$ cat src/rtl/lsu_axi_master.sv
// LSU-side AXI4-Lite initiator: one load/store at a time from EXU, byte-lane
// steering and load extension, one response per request back to WBU.
//
// state   | meaning
// --------+-------------------------------------------------------------
// IDLE    | req_ready high, waiting for an EXU request
// RD_ADDR | m_arvalid high, waiting for m_arready
// RD_DATA | m_rready high, waiting for m_rvalid
// WR_REQ  | AW and W offered independently until both have handshaken
// WR_RESP | m_bready high, waiting for m_bvalid
// RESP    | resp_valid high, holding the response until resp_ready
module lsu_axi_master #(
  parameter logic [1:0] RESP_OKAY = 2'b00
) (
  input  logic        clk,
  input  logic        rst,
  input  logic        req_valid,
  output logic        req_ready,
  input  logic        req_wen,
  input  logic [31:0] req_addr,
  input  logic [31:0] req_wdata,
  input  logic [1:0]  req_size,
  input  logic        req_unsigned,
  output logic        resp_valid,
  input  logic        resp_ready,
  output logic [31:0] resp_rdata,
  output logic        resp_err,
  output logic [31:0] m_araddr,
  output logic        m_arvalid,
  input  logic        m_arready,
  input  logic [31:0] m_rdata,
  input  logic [1:0]  m_rresp,
  input  logic        m_rvalid,
  output logic        m_rready,
  output logic [31:0] m_awaddr,
  output logic        m_awvalid,
  input  logic        m_awready,
  output logic [31:0] m_wdata,
  output logic [3:0]  m_wstrb,
  output logic        m_wvalid,
  input  logic        m_wready,
  input  logic [1:0]  m_bresp,
  input  logic        m_bvalid,
  output logic        m_bready
);

  typedef enum logic [2:0] {IDLE, RD_ADDR, RD_DATA, WR_REQ, WR_RESP, RESP} state_t;

  state_t      state, state_n;
  logic        wen_q;
  logic [31:0] addr_q;
  logic [31:0] wdata_q;
  logic [1:0]  size_q;
  logic        uns_q;
  logic        aw_done, w_done;
  logic [31:0] rdata_q;
  logic        err_q;

  logic        misaligned;
  logic [4:0]  shamt;
  logic [31:0] rd_shift;
  logic [31:0] rd_ext;
  logic        aw_hs, w_hs;

  assign misaligned = (req_size == 2'd3) ||
                      (req_size == 2'd1 && req_addr[0]) ||
                      (req_size == 2'd2 && req_addr[1:0] != 2'b00);
  assign shamt      = {addr_q[1:0], 3'b000};
  assign rd_shift   = m_rdata >> shamt;
  assign aw_hs      = m_awvalid & m_awready;
  assign w_hs       = m_wvalid & m_wready;

  assign m_araddr   = {addr_q[31:2], 2'b00};
  assign m_awaddr   = {addr_q[31:2], 2'b00};
  assign m_wdata    = wdata_q << shamt;
  assign resp_rdata = rdata_q;
  assign resp_err   = err_q;

  // Load extension: byte/half sign comes from bit 7/15 of the lane-shifted data
  always_comb begin
    rd_ext = rd_shift;
    case (size_q)
      2'd0:    rd_ext = {{24{~uns_q & rd_shift[7]}}, rd_shift[7:0]};
      2'd1:    rd_ext = {{16{~uns_q & rd_shift[15]}}, rd_shift[15:0]};
      default: rd_ext = rd_shift;
    endcase
  end

  // Store byte strobes follow the access size and low address bits
  always_comb begin
    m_wstrb = 4'b1111;
    case (size_q)
      2'd0:    m_wstrb = 4'b0001 << addr_q[1:0];
      2'd1:    m_wstrb = 4'b0011 << addr_q[1:0];
      default: m_wstrb = 4'b1111;
    endcase
  end

  // State register
  always_ff @(posedge clk) begin
    if (rst) state <= IDLE;
    else     state <= state_n;
  end

  // Next-state and handshake outputs; all valids/readies decode from registers only
  always_comb begin
    state_n    = state;
    req_ready  = 1'b0;
    m_arvalid  = 1'b0;
    m_rready   = 1'b0;
    m_awvalid  = 1'b0;
    m_wvalid   = 1'b0;
    m_bready   = 1'b0;
    resp_valid = 1'b0;
    case (state)
      IDLE: begin
        req_ready = 1'b1;
        if (req_valid) begin
          if (misaligned)   state_n = RESP;
          else if (req_wen) state_n = WR_REQ;
          else              state_n = RD_ADDR;
        end
      end
      RD_ADDR: begin
        m_arvalid = 1'b1;
        if (m_arready) state_n = RD_DATA;
      end
      RD_DATA: begin
        m_rready = 1'b1;
        if (m_rvalid) state_n = RESP;
      end
      WR_REQ: begin
        m_awvalid = ~aw_done;
        m_wvalid  = ~w_done;
        if ((aw_done | (~aw_done & m_awready)) && (w_done | (~w_done & m_wready)))
          state_n = WR_RESP;
      end
      WR_RESP: begin
        m_bready = 1'b1;
        if (m_bvalid) state_n = RESP;
      end
      RESP: begin
        resp_valid = 1'b1;
        if (resp_ready) state_n = IDLE;
      end
      default: state_n = IDLE;
    endcase
  end

  // Request latch, write-channel progress flags and response registers
  always_ff @(posedge clk) begin
    if (rst) begin
      wen_q   <= 1'b0;
      addr_q  <= '0;
      wdata_q <= '0;
      size_q  <= '0;
      uns_q   <= 1'b0;
      aw_done <= 1'b0;
      w_done  <= 1'b0;
      rdata_q <= '0;
      err_q   <= 1'b0;
    end else begin
      case (state)
        IDLE: if (req_valid) begin
          wen_q   <= req_wen;
          addr_q  <= req_addr;
          wdata_q <= req_wdata;
          size_q  <= req_size;
          uns_q   <= req_unsigned;
          aw_done <= 1'b0;
          w_done  <= 1'b0;
          rdata_q <= '0;
          err_q   <= misaligned;
        end
        RD_DATA: if (m_rvalid) begin
          rdata_q <= rd_ext;
          err_q   <= (m_rresp != RESP_OKAY);
        end
        WR_REQ: begin
          aw_done <= aw_done | aw_hs;
          w_done  <= w_done | w_hs;
        end
        WR_RESP: if (m_bvalid) begin
          rdata_q <= '0;
          err_q   <= (m_bresp != RESP_OKAY);
        end
        default: ;
      endcase
    end
  end

endmodule

$ cat config.mk
export PLATFORM = asap7
export DESIGN_NAME = lsu_axi_master
export DESIGN_NICKNAME = d
export VERILOG_FILES = /design/src/rtl/lsu_axi_master.sv
export SDC_FILE = /design/constraint.sdc
export NUM_CORES = 1
export LEC_CHECK = 0
export BUFFER_PORTS_ARGS = -buffer_cell BUFx2_ASAP7_75t_R
export CAP_MARGIN = 20
export CORE_UTILIZATION = 41
export CORNER = TC
export DETAILED_ROUTE_END_ITERATION = 7
export PLACE_DENSITY_LB_ADDON = 0.15
export REMOVE_ABC_BUFFERS = 1
export SLEW_MARGIN = 10
export SYNTH_ARGS = -nofsm -noshare
export SYNTH_HDL_FRONTEND = slang
export SYNTH_SLANG_ARGS = --single-unit
$ cat constraint.sdc
# times in ps, capacitances in fF
create_clock -name clk -period 810 [get_ports clk]
set_clock_uncertainty 20 [all_clocks]
set_input_delay 121.5 -clock clk [delete_from_list [all_inputs] [get_ports clk]]
set_output_delay 121.5 -clock clk [all_outputs]
set_load 5 [all_outputs]
==> impl_metrics.toml, run 1 <==
[yosys]
synth_cell_types = 29
synthTopCellsByArea = "DFFHQNx1 (35%), OA211x2 (11%), AO21x1 (11%)"
synth_most_common_cell = "BUFx2"
syn_area_per_cell_um2 = 0.117
ys.warnings.count = 1
syn-instance-count = 749
async_flop_share_pct = 0
yosysTopAreaCell = "DFFHQNx1"
ys_seq_elements = 105
synth_top_area_share_pct = 34.8
ys_seq_area_share_pct = 34.8
ys.flop_type = "DFFHQNx1"
synth_common_cells = "BUFx2 (111), AO21x1 (106), DFFHQNx1 (105)"
netlist_area_um2 = 87.9

[sta]
slew-limit-headroom_pct = 33.8
min_period_ps = 509
slew_violations = 0
worstMarginPinSlew_ps = 212
hold_viol_final = 0
post-route-period-util_pct = 62.8
setup_viol = 0
rsz0062_at_grt = "no"
max_freq_mhz = 1960
finalSetupTns_ps = 0

[flow_run]
drv_cap = 0

[routing]
drt_first_pass_iters = 4
postRouteAntennaNets = 0
vias = 6946
dr.first_iter.drc_count = 136
drc = 0
vias_per_cell = 6.93
wl_per_cell_um = 2.22
drt_wl_total_um = 2220

[worst_setup_path]
start_kind = "register"
required_ps = 669
reg2regPathDepth = 6
worstSetupEndpointType = "output port"
timing.rr.start = "state[0]"
crit_type = "register to output port"
path_depth = 5
arrival_ps = 368
crit_family = "flip-flops"
path_cells = "BUFx3, NAND2x1, OA211x2, AO21x1, BUFx2"
cp-startpoint = "addr_q[1]"
cp_slowest_stage_delay_ps = 105
cp_slowest_cell = "DFFHQNx2"
worst-path-buf-inv = 2
worstPathMaxFanout = 44

[grt]
overflow = 0
grt_pass1_vias = 6586
grt_pass1_wl_um = 3340
grt_use_total_pct = 9.38
grt_max_degree = 76

[cts]
clk_latency_ps = 68
clock-sinks = 105
cts.hold.buffers_added = 0
cts_setup_buffers = 0
numCtsBuffers = 9
htree_levels = 3
clockBufferDepth = 2
cts_tree = "done"
cts.repair.resized = 0
cts-root-buf = "BUFx4"
clkTransAtPathRegs_ps = 32

[placed_design]
io_buffers = 248
place_congestion = 0.561
dpl.cell_count = 987
dp_hpwl_um = 1570

[floorplan]
die_area_um2 = 277
initial_core_util_pct = 42.1
core_area_um2 = 209
chipWidth_um = 16.6
pin_count = 253
die_h_um = 16.6
std_cell_rows = 53

[final_layout]
fin_cells = 1002
num_antenna_cells = 0
final_nets = 1005
seq_area_um2 = 30.6
syn_to_final_growth_pct = 15.9
num-fill-cells = 1181
final_core_util_pct = 48.8
multi_input_area_um2 = 43.6
final_layout_size_suffix_gt1_share_pct = 46.5

[power]
power.leakage_uw = 0.0887
vdd_drop_max_v = 0.00264
p_per_area_mw_per_mm2 = 8960

[run_status]
outcome = "complete, no violations"

[hold_path]
min_path_cells = 1
hp-class = "register to register"
worstHoldStart = "resp_rdata[25]"
==> worst reg2reg max path: cells and delay by family (launching register included) <==
family | cells | stage delay, ps
buffers and inverters | 2 | 147
AOI/OAI and AO/OA | 1 | 32
and+or+nand+nor | 3 | 156
DFF | 1 | 106
==> flip-flops by register name, indices dropped and copies added, names as in the netlist <==
signal,cells
state,3
wdata_q,32
uns_q,1
size_q,2
resp_rdata,32
addr_q,32
aw_done,1
w_done,1
resp_err,1
==> metal layers <==
layer | track usage [%] | wire length, µm | up-vias
M7 | 0 | 0 | -
M4 | 5.59 | 304 | 141
M6 | 0 | 0 | 0
M3 | 16.9 | 964 | 462
M1 | - | - | 2759
M5 | 3.81 | 121 | 4
M2 | 20.1 | 831 | 3580
==> stage by stage <==
| step | hold slack (ps) | power, µW | setup slack (ps) | area (µm²) |
|---|---|---|---|---|
| 6_report | 31.0 | 913 | 301 | 102 |
| 5_1_grt | 32.6 | 944 | 284 | 102 |
| 4_1_cts | 31.3 | 917 | 300 | 102 |
| 3_3_place_gp | 31.7 | 833 | 332 | 100 |
| 2_1_floorplan | 30.5 | 709 | 161 | 78.4 |
| 3_5_place_dp | 32.0 | 832 | 327 | 100 |
==> final cells by class <==
class | instances | area share, %
clock buffer | 11 | 1.30
tap | 106 | 3.03
sequential | 105 | 30.1
multi-input combinational | 427 | 42.8
tie | 4 | 0.172
clock inverter | 4 | 0.415
inverter | 91 | 3.95
timing repair buffer | 254 | 18.3
==> cells by family after synthesis <==
family	Yosys count	share of synthesized area, %
DFF	105	34.8
other	1	0.0498
buffers and inverters	216	15.5
and+or+nand+nor	155	15.8
AOI/OAI and AO/OA	272	33.8
==> cell usage in the layout, fill, tap and decap left out <==
cell type / synthesis / layout
BUFx3: 9 / 6
AO21x1: 106 / 106
TIELOx1: 1 / 4
OR2x2: 2 / 2
DFFHQNx1: 105 / 103
INVx2: 2 / 3
BUFx4: 0 / 9
BUFx2: 111 / 248
INVx3: 0 / 1
BUFx10: 0 / 2
OA211x2: 85 / 85
OAI21x1: 4 / 4
AND2x2: 33 / 33
NAND2x2: 2 / 2
AOI22x1: 8 / 8
NAND2x1: 77 / 77
INVx1: 89 / 88
AO32x1: 1 / 1
INVx6: 0 / 3
OR3x1: 2 / 2
AOI21x1: 11 / 11
NOR2x2: 1 / 1
DFFHQNx2: 0 / 2
OA21x2: 18 / 18
AND3x1: 25 / 25
OA221x2: 1 / 1
NOR2x1: 9 / 9
OR4x1: 1 / 1
AOI211x1: 2 / 2
AND5x1: 2 / 2
AO22x1: 10 / 10
OAI22x1: 26 / 26
OR5x2: 1 / 1
==> report_power, final <==
group          leakage (µW)  internal [µW]  switching (µW)
Sequential           0.0236            225            31.8
Combinational        0.0629            233             334
Clock               0.00223           33.7            54.7
Total                0.0887            492             421
==> final timing paths <==
kind	end	slack [ps]
setup reg to reg	wdata_q[21]	336
hold reg to reg	resp_rdata[25]	31
setup / recovery	m_wdata[26]	301
hold / removal	resp_rdata[25]	31
Note: power is estimated with default switching activity, not from simulation.
==> run 2: changes to the inputs <==
==> constraint.sdc (replaced) <==
# times in ps, capacitances in fF
create_clock -name clk -period 500 [get_ports clk]
set_clock_uncertainty 20 [all_clocks]
set_input_delay 75 -clock clk [delete_from_list [all_inputs] [get_ports clk]]
set_output_delay 75 -clock clk [all_outputs]
set_load 5 [all_outputs]
==> impl_metrics.toml, run 2 (synthesis results as in run 1) <==
[run_status]
outcome = "complete, no violations"

[cts]
cts_setup_buffers = 0
cts.repair.resized = 0
cts-root-buf = "BUFx4"
clk_latency_ps = 67
clockBufferDepth = 2
numCtsBuffers = 9
clkTransAtPathRegs_ps = 32
clock-sinks = 105
cts.hold.buffers_added = 0
htree_levels = 3
cts_tree = "done"

[routing]
wl_per_cell_um = 2.20
vias = 6910
drt_wl_total_um = 2210
postRouteAntennaNets = 0
dr.first_iter.drc_count = 169
vias_per_cell = 6.88
drc = 0
drt_first_pass_iters = 4

[final_layout]
syn_to_final_growth_pct = 16.3
final_core_util_pct = 49.0
final_layout_size_suffix_gt1_share_pct = 46.7
fin_area_um2 = 102
final_nets = 1008
layout.cells.most_common = "BUFx2"
final_cell_mix = "BUFx2 (249), AO21x1 (106), DFFHQNx1 (103), INVx1 (88), OA211x2 (85)"
num_antenna_cells = 0

[worst_setup_path]
worstPathMaxFanout = 63
required_ps = 405
worst-path-buf-inv = 2
arrival_ps = 331
crit_family = "buffers and inverters"
cp_slowest_cell = "AND2x2"
start_kind = "register"
path_cells = "BUFx6f, AND2x2, AO22x1, BUFx2"
worstSetupEndpointType = "output port"
crit_type = "register to output port"
cp_slowest_stage_delay_ps = 71

[flow_run]
drv_cap = 0

[sta]
post-route-period-util_pct = 85.2
min_period_ps = 426
hold_viol_final = 0
slew-limit-headroom_pct = 24.2
rsz0062_at_grt = "no"
setup_viol = 0
setup_slack_ps = 74.1
worstMarginPinSlew_ps = 242
slew_violations = 0
max_freq_mhz = 2350

[placed_design]
io_buffers = 248
dpl_cell_area_um2 = 101
dp_slack_ps = 150
dp_hpwl_um = 1580
place_congestion = 0.577

[grt]
overflow = 0
grt_max_degree = 72
grt_pass1_wl_um = 3380
grt_pass1_vias = 6566
grt_use_total_pct = 9.37

[floorplan]
die_h_um = 16.6
core_area_um2 = 209
initial_core_util_pct = 42.1
die_area_um2 = 277
std_cell_rows = 53
chipWidth_um = 16.6
pin_count = 253

[power]
vdd_drop_max_v = 0.00311
p_per_area_mw_per_mm2 = 14400
power.leakage_uw = 0.0893

[hold_path]
hp-class = "input port to register"
run 2: worst register-to-register path: stages (launching register included):
cell	delay (ps)
DFFHQNx1	93
INVx1	33
AO21x1	32
AO21x1	46
AO21x1	33
BUFx3	51
OAI22x1	33
run 2: stage by stage:
step / TNS (ps) / instances / total power (µW) / hold WS (ps)
floorplan: -10884 / 627 / 1150 / 30.5
global placement: 0 / 990 / 1350 / 31.7
detailed placement: 0 / 990 / 1350 / 32.1
CTS: 0 / 1005 / 1480 / 12.2
global route: 0 / 1005 / 1530 / 9.80
finish: 0 / 1005 / 1470 / 14.4
run 2: final cells by class:
cell class / count / area, µm²
Inverter: 91 / 4.02
Sequential cell: 105 / 30.6
Clock buffer: 12 / 1.40
Clock inverter: 3 / 0.277
Tap cell: 106 / 3.09
Timing Repair Buffer: 257 / 19.0
Tie cell: 4 / 0.175
Multi-Input combinational cell: 427 / 43.6
Fill cell: 1175 / 106
run 2: final timing paths:
path / startpoint / end / slack (ps) / depth (start not counted)
setup / recovery: addr_q[1] / m_wdata[21] / 74 / 4
hold / removal: req_addr[2] / addr_q[2] / 14 / 2
setup reg to reg: state[1] / resp_rdata[25] / 143 / 6
hold reg to reg: resp_rdata[24] / resp_rdata[24] / 31 / 1
run 2: metal layers:
| layer | GRT usage (%) | wire, µm | share of wire (%) | vias up |
|---|---|---|---|---|
| M2 | 21.0 | 864 | 39 | 3577 |
| M7 | 0 | 0 | 0 | - |
| M3 | 15.7 | 905 | 41 | 432 |
| M4 | 5.59 | 293 | 13 | 136 |
| M5 | 4.38 | 145 | 6.6 | 0 |
| M1 | - | - | - | 2765 |
| M6 | 0 | 0 | 0 | 0 |
run 2: report_power, final:
part / internal [µW] / leakage, µW / switching, µW
sequential: 365 / 0.0236 / 46.4
clock: 54.8 / 0.00209 / 84.5
combinational: 380 / 0.0636 / 544
==> run 3: changes to the inputs <==
--- a/config.mk
+++ b/config.mk
@@ -7,7 +7,7 @@
 export LEC_CHECK = 0
 export BUFFER_PORTS_ARGS = -buffer_cell BUFx2_ASAP7_75t_R
 export CAP_MARGIN = 20
-export CORE_UTILIZATION = 41
+export CORE_UTILIZATION = 40
 export CORNER = TC
 export DETAILED_ROUTE_END_ITERATION = 7
 export PLACE_DENSITY_LB_ADDON = 0.15
==> impl_metrics.toml, run 3 (synthesis results as in run 1) <==
[run_status]
outcome = "complete, no violations"

[sta]
min_period_ps = 446
slew-limit-headroom_pct = 17.5
post-route-period-util_pct = 89.3
rsz0062_at_grt = "no"
worstMarginPinSlew_ps = 264
setup_viol = 0
slew_violations = 0
finalSetupTns_ps = 0
max_freq_mhz = 2240
hold_viol_final = 0

[routing]
vias_per_cell = 6.91
drc = 0
dr.first_iter.drc_count = 157
drt_first_pass_iters = 4
postRouteAntennaNets = 0
wl_m2_um = 876
wl_per_cell_um = 2.22
routed-wl-m3_um = 957
vias = 6965
drt_wl_total_um = 2240
m4_length_um = 285

[floorplan]
die_h_um = 16.8
pin_count = 253
chipWidth_um = 16.8
std_cell_rows = 54
initial_core_util_pct = 40.9
die_area_um2 = 283
core_area_um2 = 215

[final_layout]
final_nets = 1009
num_antenna_cells = 0
final_layout_size_suffix_gt1_share_pct = 46.8
syn_to_final_growth_pct = 16.8
layout.cells.most_common = "BUFx2"
final_cell_mix = "BUFx2 (249), AO21x1 (106), DFFHQNx1 (103), INVx1 (88), OA211x2 (85)"
fin_cells = 1008

[grt]
grt_pass1_wl_um = 3390
grt_pass1_vias = 6701
grt_use_total_pct = 9.35
grt_max_degree = 72
overflow = 0

[cts]
cts.hold.buffers_added = 0
cts.repair.resized = 0
htree_levels = 3
numCtsBuffers = 9
cts_tree = "done"
clkTransAtPathRegs_ps = 32
cts-root-buf = "BUFx4"
cts_setup_buffers = 0
clockBufferDepth = 2
clock-sinks = 105
clk_latency_ps = 67

[worst_setup_path]
crit_family = "buffers and inverters"
start_kind = "register"
required_ps = 405
cp_slowest_cell = "OA211x2"
reg2regPathDepth = 6
worst-path-buf-inv = 2
path_depth = 4
arrival_ps = 351
cp_slowest_stage_delay_ps = 77
path_cells = "BUFx3, OA211x2, AO21x1, BUFx2"
crit_type = "register to output port"
worstPathMaxFanout = 60
worstSetupEndpointType = "output port"

[flow_run]
drv_cap = 0

[power]
p_per_area_mw_per_mm2 = 14500
power.leakage_uw = 0.0899
vdd_drop_max_v = 0.00382

[hold_path]
min_path_cells = 2
hp-class = "input port to register"

[placed_design]
io_buffers = 248
dp_hpwl_um = 1610
dpl.cell_count = 993
place_congestion = 0.556
==> run 3: cell types whose count changed in the layout (fill, tap and decap cells not counted) <==
cell / delta
BUFx10: -1
BUFx24: +1
BUFx6f: +1
INVx3: +1
INVx5: -1
==> run 3: path summary, 6_finish.rpt <==
path                                startpoint             end  slack, ps
worst max-delay path                 addr_q[0]     m_wdata[28]         54
worst min-delay path             req_wdata[17]     wdata_q[17]         14
worst min register to register  resp_rdata[10]  resp_rdata[10]         31
worst max register to register       addr_q[0]  resp_rdata[25]        115
==> run 3: per-stage QoR <==
| stage | utilization [%] | hold slack, ps | total power, µW | instance area (µm²) | setup slack [ps] |
|---|---|---|---|---|---|
| 5_1_grt | 47.7 | 8.95 | 1540 | 103 | 37.8 |
| 2_1_floorplan | - | 30.5 | 1150 | 78.4 | -149 |
| 4_1_cts | 47.7 | 11.6 | 1500 | 103 | 54.1 |
| 3_3_place_gp | 46.9 | 31.8 | 1350 | 101 | 125 |
| 6_report | 47.7 | 14.5 | 1490 | 103 | 53.5 |
| 3_5_place_dp | 46.9 | 32.2 | 1360 | 101 | 120 |
==> run 3: routing by layer <==
metal / vias up / GRT usage (%) / part of all wire [%]
M1: 2767 / - / -
M2: 3637 / 20.5 / 39
M3: 430 / 16.8 / 43
M4: 131 / 5.33 / 13
M5: 0 / 3.51 / 5.3
M6: 0 / 0 / 0
M7: - / 0 / 0
==> run 3: layout make-up <==
type | instances | area (µm²)
clock buffer | 12 | 1.63
clock inverter | 3 | 0.248
fill | 1206 | 112
inverter | 91 | 4.02
multi-input combinational | 427 | 43.6
sequential | 105 | 30.6
tap | 108 | 3.15
tie | 4 | 0.175
timing repair buffer | 258 | 19.1
==> run 3: power breakdown <==
| part | leakage, µW | internal (µW) | total [µW] | switching (µW) |
|---|---|---|---|---|
| sequential | 0.0236 | 365 | 410 | 45.4 |
| combinational | 0.0639 | 382 | 928 | 546 |
| clock | 0.00245 | 65.8 | 150 | 84.4 |
| total | 0.0899 | 813 | 1490 | 676 |
